### src/rtl/sound_pkg.sv
// sound_pkg: shared encodings for the tone sequencer.
// Channel gating modes and config-register selects.
package sound_pkg;

  typedef enum logic [1:0] {
    MODE_CONT    = 2'd0,
    MODE_CADENCE = 2'd1,
    MODE_ONESHOT = 2'd2,
    MODE_RSVD    = 2'd3
  } mode_t;

  localparam logic [1:0] SEL_HALF_DIV = 2'd0;
  localparam logic [1:0] SEL_ON_LEN   = 2'd1;
  localparam logic [1:0] SEL_PERIOD   = 2'd2;
  localparam logic [1:0] SEL_MODE     = 2'd3;

endpackage

### src/rtl/tone_channel.sv
// tone_channel: one tone voice with its config registers,
// cadence/burst gating and square-wave divider.
module tone_channel
  import sound_pkg::*;
#(
  parameter int CLK_HZ = 50_000_000,
  parameter int DIV_W  = 20,
  parameter int CAD_W  = 26
) (
  input  logic             clk,
  input  logic             rst,
  input  logic             en,
  input  logic             trig,
  input  logic             we,
  input  logic [1:0]       sel,
  input  logic [CAD_W-1:0] data,
  output logic             snd,
  output logic             wave
);

  localparam logic [DIV_W-1:0] HALF_RST =
    DIV_W'(CLK_HZ / 2000 - 1);
  localparam logic [CAD_W-1:0] ON_RST =
    CAD_W'(CLK_HZ / 2);
  localparam logic [CAD_W-1:0] PER_RST =
    CAD_W'(CLK_HZ - 1);

  logic [DIV_W-1:0] half_div;
  logic [CAD_W-1:0] on_len;
  logic [CAD_W-1:0] period;
  mode_t            mode;

  logic [CAD_W-1:0] cad_cnt;
  logic [CAD_W-1:0] burst_cnt;
  logic [DIV_W-1:0] tone_cnt;
  logic             wave_q;
  logic [CAD_W-1:0] burst_ld;

  // a trigger coinciding with an ON_LEN write uses the new length
  assign burst_ld = (we && sel == SEL_ON_LEN) ? data : on_len;

  // run-time configuration writes
  always_ff @(posedge clk or posedge rst) begin
    if (rst) begin
      half_div <= HALF_RST;
      on_len   <= ON_RST;
      period   <= PER_RST;
      mode     <= MODE_CONT;
    end else if (we) begin
      unique case (1'b1)
        sel == SEL_HALF_DIV: half_div <= data[DIV_W-1:0];
        sel == SEL_ON_LEN:   on_len   <= data;
        sel == SEL_PERIOD:   period   <= data;
        sel == SEL_MODE:     mode     <= mode_t'(data[1:0]);
      endcase
    end
  end

  // gating: decide whether the voice sounds this cycle
  always_comb begin
    snd = 1'b0;
    if (en) begin
      case (mode)
        MODE_CONT:    snd = 1'b1;
        MODE_CADENCE: snd = cad_cnt < on_len;
        MODE_ONESHOT: snd = burst_cnt != '0;
        default:      snd = 1'b0;
      endcase
    end
  end

  // cadence phase and one-shot burst counters
  always_ff @(posedge clk or posedge rst) begin
    if (rst) begin
      cad_cnt   <= '0;
      burst_cnt <= '0;
    end else begin
      if (!en || mode != MODE_CADENCE)
        cad_cnt <= '0;
      else if (cad_cnt >= period)
        cad_cnt <= '0;
      else
        cad_cnt <= cad_cnt + CAD_W'(1);

      if (!en || mode != MODE_ONESHOT)
        burst_cnt <= '0;
      else if (trig)
        burst_cnt <= burst_ld;
      else if (burst_cnt != '0)
        burst_cnt <= burst_cnt - CAD_W'(1);
    end
  end

  // square-wave divider, held low while silent
  always_ff @(posedge clk or posedge rst) begin
    if (rst) begin
      tone_cnt <= '0;
      wave_q   <= 1'b0;
    end else if (!snd) begin
      tone_cnt <= '0;
      wave_q   <= 1'b0;
    end else if (tone_cnt >= half_div) begin
      tone_cnt <= '0;
      wave_q   <= ~wave_q;
    end else begin
      tone_cnt <= tone_cnt + DIV_W'(1);
    end
  end

  assign wave = wave_q & snd;

endmodule

### src/rtl/tone_sequencer.sv
// tone_sequencer: NCH tone voices, fixed-priority mux, registered
// piezo output. Define SOUND_VOLUME_EN for the 3-bit PWM volume.
module tone_sequencer
  import sound_pkg::*;
#(
  parameter int CLK_HZ = 50_000_000,
  parameter int NCH    = 4,
  parameter int DIV_W  = 20,
  parameter int CAD_W  = 26
) (
  input  logic                   clk,
  input  logic                   rst,
  input  logic [NCH-1:0]         ch_en,
  input  logic [NCH-1:0]         ch_trig,
  input  logic                   cfg_we,
  input  logic [$clog2(NCH)-1:0] cfg_ch,
  input  logic [1:0]             cfg_sel,
  input  logic [CAD_W-1:0]       cfg_data,
`ifdef SOUND_VOLUME_EN
  input  logic [2:0]             vol,
`endif
  output logic                   piezo_out,
  output logic [$clog2(NCH)-1:0] active_ch,
  output logic                   busy
);

  localparam int CH_W = $clog2(NCH);

  logic [NCH-1:0]  snd;
  logic [NCH-1:0]  wave;
  logic            pick_wave;
  logic [CH_W-1:0] pick_ch;
  logic            tone_d;

  for (genvar i = 0; i < NCH; i++) begin : g_ch
    tone_channel #(
      .CLK_HZ(CLK_HZ),
      .DIV_W (DIV_W),
      .CAD_W (CAD_W)
    ) u_ch (
      .clk (clk),
      .rst (rst),
      .en  (ch_en[i]),
      .trig(ch_trig[i]),
      .we  (cfg_we && (cfg_ch == CH_W'(i))),
      .sel (cfg_sel),
      .data(cfg_data),
      .snd (snd[i]),
      .wave(wave[i])
    );
  end

  // lowest-index sounding voice wins
  always_comb begin
    pick_wave = 1'b0;
    pick_ch   = '0;
    for (int i = NCH - 1; i >= 0; i--) begin
      if (snd[i]) begin
        pick_wave = wave[i];
        pick_ch   = CH_W'(i);
      end
    end
  end

`ifdef SOUND_VOLUME_EN
  logic [2:0] pwm_cnt;

  // free-running PWM phase for volume chopping
  always_ff @(posedge clk or posedge rst) begin
    if (rst) pwm_cnt <= '0;
    else     pwm_cnt <= pwm_cnt + 3'd1;
  end

  assign tone_d = pick_wave & (pwm_cnt < vol);
`else
  assign tone_d = pick_wave;
`endif

  // output register: tone, owner and busy move together
  always_ff @(posedge clk or posedge rst) begin
    if (rst) begin
      piezo_out <= 1'b0;
      active_ch <= '0;
      busy      <= 1'b0;
    end else begin
      piezo_out <= tone_d;
      active_ch <= pick_ch;
      busy      <= |snd;
    end
  end

endmodule

### config.mk
export PLATFORM = ihp-sg13g2
export DESIGN_NAME = tone_sequencer
export DESIGN_NICKNAME = d
export VERILOG_FILES = /design/src/rtl/sound_pkg.sv /design/src/rtl/tone_channel.sv /design/src/rtl/tone_sequencer.sv
export SDC_FILE = /design/constraint.sdc
export NUM_CORES = 2
export LEC_CHECK = 0
export BUFFER_PORTS_ARGS = -buffer_cell sg13g2_buf_2
export CAP_MARGIN = 25
export CELL_PAD_IN_SITES_DETAIL_PLACEMENT = 1
export CELL_PAD_IN_SITES_GLOBAL_PLACEMENT = 1
export CORE_ASPECT_RATIO = 0.5
export CORE_MARGIN = 20
export CORE_UTILIZATION = 45
export DETAILED_ROUTE_END_ITERATION = 8
export HOLD_SLACK_MARGIN = 0.08
export PLACE_DENSITY = 0.75
export REMOVE_ABC_BUFFERS = 1
export SETUP_SLACK_MARGIN = 0.05
export SYNTH_ARGS = -nofsm -noshare
export SYNTH_HDL_FRONTEND = slang
export SYNTH_HIERARCHICAL = 1
export SYNTH_SLANG_ARGS = --single-unit
### constraint.sdc
create_clock -name clk -period 8.7 [get_ports clk]
set_clock_uncertainty 0.2 [all_clocks]
set_input_delay 0.87 -clock clk [delete_from_list [all_inputs] [get_ports clk]]
set_output_delay 0.87 -clock clk [all_outputs]
set_load 0.1 [all_outputs]
### Yosys cells after proc, flatten, opt, wreduce, memory -nomap -nowiden

Index checks and enable logic that the tools add are counted.

* bits in registers: 592
* input port bits: 41
* output and inout bits: 4
* logic and storage cells: 200

* add/subtract/negate cells: 12
* $lt $le $gt $ge: 12
* equal/unequal tests: 26
* multiplexer cells: 56
* bitwise operators: 8
* reductions and logical operators: 51

Operators with widths (number)
* 26-bit 2-to-1 mux: 24
* 20-bit 2-to-1 mux: 8
* 26-bit by 1-bit adder with 26-bit output, second input constant: 4
* 26-bit greater-or-equal comparator: 4
* 26-bit < comparator: 4
* 26-bit nonzero test: 4
* 26-bit by 1-bit subtractor with 26-bit output, second input constant: 4
* 20-bit by 1-bit adder with 20-bit output, second input constant: 4
* 20-bit greater-or-equal comparator: 4
* 2-bit AND reduction: 16
* 2-bit equality test, second input constant: 8
* 1-bit 2-to-1 mux: 16
* 2-bit != test, second input constant: 8
* 2-bit by 1-bit equality test with 1-bit output, second input constant: 6
* 2-bit logical NOT: 6
* 1-bit case mux with 3 select lines: 4
* 3-bit nonzero test: 4
* 1-bit logical AND: 8
* 1-bit logical OR: 8
* 2-bit 2-to-1 mux: 4
* 2-bit by 1-bit != test with 1-bit output, second input constant: 4
* 1-bit AND: 4
* 1-bit logical NOT: 4
* 1-bit inverter: 4
* 4-bit OR reduction: 1

### Depth between registers and ports, before layout

* depth in word-level cells: 8
* depth in mapped cells: 11
* gate-level depth less buffers: 9

### Modules after synthesis

The synthesis kept the hierarchy.

By module, submodules not included
* tone_channel: times used 4, cells an instance 881, area an instance 14510.9 µm², seq. area each 7201.4 µm²
* tone_sequencer: times used 1, cells an instance 23, area an instance 359.2 µm², seq. area each 196.0 µm²

### Worst setup path after synthesis

No wires, ideal clock.

* path kind: input -> register
* start point: input cfg_we
* end point: register g_ch[0].u_ch.burst_cnt[7]
* setup time: 0.123 ns
* arrival: 1.776 ns
* required time: 8.377 ns
* path slack: 6.601 ns
* stages: 8
* path buffers: 2
* path through: inv_1 -> nor3_1 -> nand3b_1 -> buf_1 -> buf_1 -> mux2_1 -> a22oi_1 -> nor2_1

* cells in the longest elaborated chain, start to end: 5

Ends and longest elaborated chain
* start: declaration: RTL line tone_sequencer.sv:15 `input logic cfg_we,`
* 1-bit logical AND: RTL line tone_sequencer.sv:45 `.we (cfg_we && (cfg_ch == CH_W'(i))),`
* 1-bit logical AND: RTL line tone_channel.sv:40 `assign burst_ld = (we && sel == SEL_ON_LEN) ? data : on_len;`
* 26-bit 2-to-1 mux: RTL line tone_channel.sv:40
* 26-bit 2-to-1 mux: RTL line tone_channel.sv:87 `else if (trig)`
* 26-bit 2-to-1 mux: RTL line tone_channel.sv:85 `if (!en || mode != MODE_ONESHOT)`
* end signal: assignment: RTL line tone_channel.sv:88 `burst_cnt <= burst_ld;`
* end signal: assignment: RTL line tone_channel.sv:90 `burst_cnt <= burst_cnt - CAD_W'(1);`
* end: declaration: RTL line tone_channel.sv:34 `logic [CAD_W-1:0] burst_cnt;`

Every way passes these cells.
A chain may end at the register's enable or synchronous reset.

### Worst setup path after layout

* start point: input cfg_ch[0]
* end point: register g_ch[3].u_ch.burst_cnt[0]

* cells in the longest elaborated chain, start to end: 6

Ends and longest elaborated chain
* start: declaration: RTL line tone_sequencer.sv:16 `input logic [$clog2(NCH)-1:0] cfg_ch,`
* 2-bit equality test: RTL line tone_sequencer.sv:45
* 1-bit logical AND: RTL line tone_sequencer.sv:45
* 1-bit logical AND: RTL line tone_channel.sv:40
* 26-bit 2-to-1 mux: RTL line tone_channel.sv:40
* 26-bit 2-to-1 mux: RTL line tone_channel.sv:87
* 26-bit 2-to-1 mux: RTL line tone_channel.sv:85
* end signal: assignment: RTL line tone_channel.sv:88
* end signal: assignment: RTL line tone_channel.sv:90
* end: declaration: RTL line tone_channel.sv:34

Every way passes these cells.

==> parameters.txt <==
Parameter                              Value

Worst hold path
  Min-delay src ... g_ch[1].u_ch/half_div[0]
  Hold path cells ... 2
  Hold Path End ... g_ch[1].u_ch/half_div[0]
  Hold Crit Class ... reg -> reg

Status
  Violated checks ... fanout limit
  Result of the run ... finished with violations

GRT
  GR Overflow Total ... 0
  Antenna violations before repair ... 0
  First-pass GRT wire length ... roughly 190000 um
  Total global routing track utilization ... between 9 and 10%
  Pin count of the biggest net entering global routing ... 17
  Vias in the first global route ... 25800

Yosys
  Yosys warning total ... 7
  Cell area after synthesis ... 0.0584 mm2
  Synthesis-stage register bit count ... 592
  Post-synthesis cell type count ... 33
  Post-Syn Instances ... 3547
  Portion of the post-synthesis area used by sequential elements ... between 40% and 50%
  Flip-flop cell with the highest count after synthesis ... sg13g2_dfrbpq_1
  Post-Syn Area per Cell ... roughly 16 um2

Floorplan
  Area enclosed by the die boundary ... 0.162 mm2
  Well Taps ... 0
  Starting Density ... 46.0%
  Core Rows ... 66
  Width of the die ... 549 um
  Number of I/O pins ... 45
  Area of the core region ... 0.127 mm2
  Die Y ... about 290 um

STA
  Max Freq ... 0.375 GHz
  Clock period minus worst slack ... 2670 ps
  Unrepaired setup endpoints after global routing ... no
  Final setup violating endpoints ... 0
  WHS ... 85.0 ps
  Portion of the clock cycle consumed by the worst path in the final layout ... 30.7%
  Hold violation total from the final report ... 0
  Max-slew violations ... 0
  Max-fanout violation count ... 1
  Worst max-slew margin expressed relative to the limit ... between 70% and 80%
  Transition at the pin with the smallest max-transition slack ... 563 ps
  Sum of negative setup slack ... 0 ps

Clock tree
  Master cell of the clock root buffer ... sg13g2_buf_16
  CTS resizes ... 0
  Clk pin slew, worst setup/hold paths ... 20 ps
  Buffer depth of the longest clock path ... 3
  Quantity of hold-fixing buffers added after cts ... 0
  H-tree lvl count ... 4
  Clock insertion delay at the later pin of the skew report ... approximately 340 ps
  Clock tree from TritonCTS ... done
  Number of buffers created by CTS ... 91
  Clock Sink Count ... approximately 590
  Setup repair bufs after CTS ... 0

Drt
  Remaining antenna violation count ... 0
  Post-route DRC ... 0
  Sum of routed wire segments on Metal2 ... ~64000 um
  WL final ... 124000 um
  Detailed-route vias per instance ... 6.73
  Routed length on Metal3 ... around 57000 um
  Metal4 wire len ... 2500 um
  Via Count ... 24700
  Number of DRC violations after detailed-routing iteration 0 ... between 1000 and 1500
  WL/cell ... 33.6 um
  Router iterations before antenna repair ... 5

Placement
  HPWL reported at the end of detailed placement ... 92600 um
  Port Buffers ... 44
  Instance area after placement ... between 0.05 and 0.06 mm2
  Final weighted congestion in routability-driven placement ... 0.462
  Count of placed standard cells including taps ... 3580

Finish
  Filler cell count in the final layout ... 8190
  Final net count ... ~3700
  Number of cells in the finished layout apart from fillers ... ~3700
  Fraction of layout cells with a size suffix above 1 ... 4.73%
  Storage element area ... approximately 0.029 mm2
  Area of the multi-input gates ... ~0.026 mm2
  Leading cell type in the layout, fill and taps excluded ... sg13g2_dfrbpq_1
  Antenna diode count ... 0
  Area Growth Syn to Fin ... 7.60%
  Post-route cell area ... 0.0628 mm2
  Commonest cells after routing, fill and taps aside ... sg13g2_dfrbpq_1 (592), sg13g2_nand2_1 (345), sg13g2_nor2_1 (340), sg13g2_o21ai_1 (280), sg13g2_buf_1 (265)

Worst setup path
  Worst endpoint data arrival time ... 2680 ps
  Critical register-to-register path endpoint ... g_ch[0].u_ch/tone_cnt[0]
  Worst reg2reg setup slack ... 6130 ps
  Worst Reg-to-Reg Cells ... 8
  Endpoint class of the critical path ... register
  Path type of the worst setup path ... in -> reg
  Data required, critical path ... 8710 ps
  Maximum fanout along the worst path ... 8
  Crit Reg-Reg Startpoint ... g_ch[0].u_ch/burst_cnt[15]
  Startpoint type of the worst setup path ... input port

Power
  Peak ir drop on the vdd network ... around 3100 uV
  Cell Pwr Density ... 127 mW/mm2
  Leak pwr ... around 4000 nW

Job
  Total of max-cap violations ... 0
synth_stat cells, types with 18 or more instances:
library cell | number | area, um2
sg13g2_a21o_1 | 36 | 457
sg13g2_a21oi_1 | 120 | 1090
sg13g2_a221oi_1 | 53 | 769
sg13g2_a22oi_1 | 73 | 792
sg13g2_and2_1 | 108 | 980
sg13g2_and3_1 | 18 | 229
sg13g2_and4_1 | 20 | 290
sg13g2_buf_1 | 204 | 1480
sg13g2_buf_2 | 44 | 399
sg13g2_buf_4 | 28 | 406
sg13g2_dfrbpq_1 | 592 | 29000
sg13g2_inv_1 | 141 | 767
sg13g2_mux2_1 | 160 | 2900
sg13g2_nand2_1 | 345 | 2500
sg13g2_nand2b_1 | 136 | 1230
sg13g2_nand3_1 | 100 | 907
sg13g2_nand4_1 | 88 | 958
sg13g2_nor2_1 | 340 | 2470
sg13g2_nor2b_1 | 93 | 844
sg13g2_nor3_1 | 95 | 862
sg13g2_nor4_1 | 48 | 523
sg13g2_o21ai_1 | 280 | 2540
sg13g2_or2_1 | 44 | 399
sg13g2_xnor2_1 | 184 | 2670
sg13g2_xor2_1 | 124 | 1800
stage by stage:
step                utilization, %  setup WS, ps  power [mW]
finish                        49.5          6030        7.96
detailed placement            46.0          5740        5.51
global placement              46.0          5820        5.45
CTS                           49.5          5980        7.97
floorplan                        -          4920        5.17
global route                  49.5          5910        8.23
where the power goes:
part	internal, mW	switching, mW
registers	4.15	0.217
logic	0.486	0.648
clock network	1.62	0.835
total	6.26	1.70
state kept, by name, indices dropped and copies added, names as in the netlist:
signal	flops
piezo_out	1
g_ch.u_ch/tone_cnt	80
busy	1
active_ch	2
g_ch.u_ch/burst_cnt	104
g_ch.u_ch/on_len	104
g_ch.u_ch/half_div	80
g_ch.u_ch/period	104
g_ch.u_ch/mode	8
g_ch.u_ch/cad_cnt	104
g_ch.u_ch/wave_q	4
per-layer routing:
metal | up-vias | part of all wire, % | global-route usage (%)
Metal2 | 11600 | 52 | 23.1
Metal3 | 395 | 46 | 16.2
Metal5 | - | 0.47 | 0.151
Metal4 | 13 | 2.0 | 0.175
Metal1 | 12700 | - | -
worst max-delay path by stage:
stage / end / depth (start not counted) / startpoint
after floorplan: g_ch[0].u_ch/burst_cnt[0] / 1 / rst
after global placement: g_ch[3].u_ch/burst_cnt[2] / 8 / rst
after detailed placement: g_ch[3].u_ch/burst_cnt[1] / 8 / rst
after CTS: piezo_out / 8 / g_ch[1].u_ch/burst_cnt[15]
after global routing: g_ch[0].u_ch/tone_cnt[0] / 8 / g_ch[0].u_ch/burst_cnt[18]
final: g_ch[3].u_ch/burst_cnt[0] / 10 / cfg_ch[0]
area by class of cell:
type	instances	area share [%]
inverter	141	1.22
multi-input combinational	2538	41.9
timing repair buffer	309	3.70
sequential	592	46.1
clock buffer	97	7.00
cell families after synthesis:
kind of cell,after synthesis,synth area share [%]
AND/OR/NAND/NOR,1508,22.8
flip-flops,592,49.7
AO/OA/AOI/OAI,562,9.67
buffers and inverters,417,5.23
XOR/XNOR,308,7.65
multiplexers,160,4.97
worst max-delay path, cell delays in order:
cell and delay [ps]:
sg13g2_buf_2 70, sg13g2_and3_1 150, sg13g2_nand3b_1 450, sg13g2_buf_1 210, sg13g2_buf_1 180, sg13g2_buf_1 180
sg13g2_buf_1 210, sg13g2_mux2_1 200, sg13g2_a22oi_1 70, sg13g2_nor2_1 70
(Power assumes the default switching activity.)
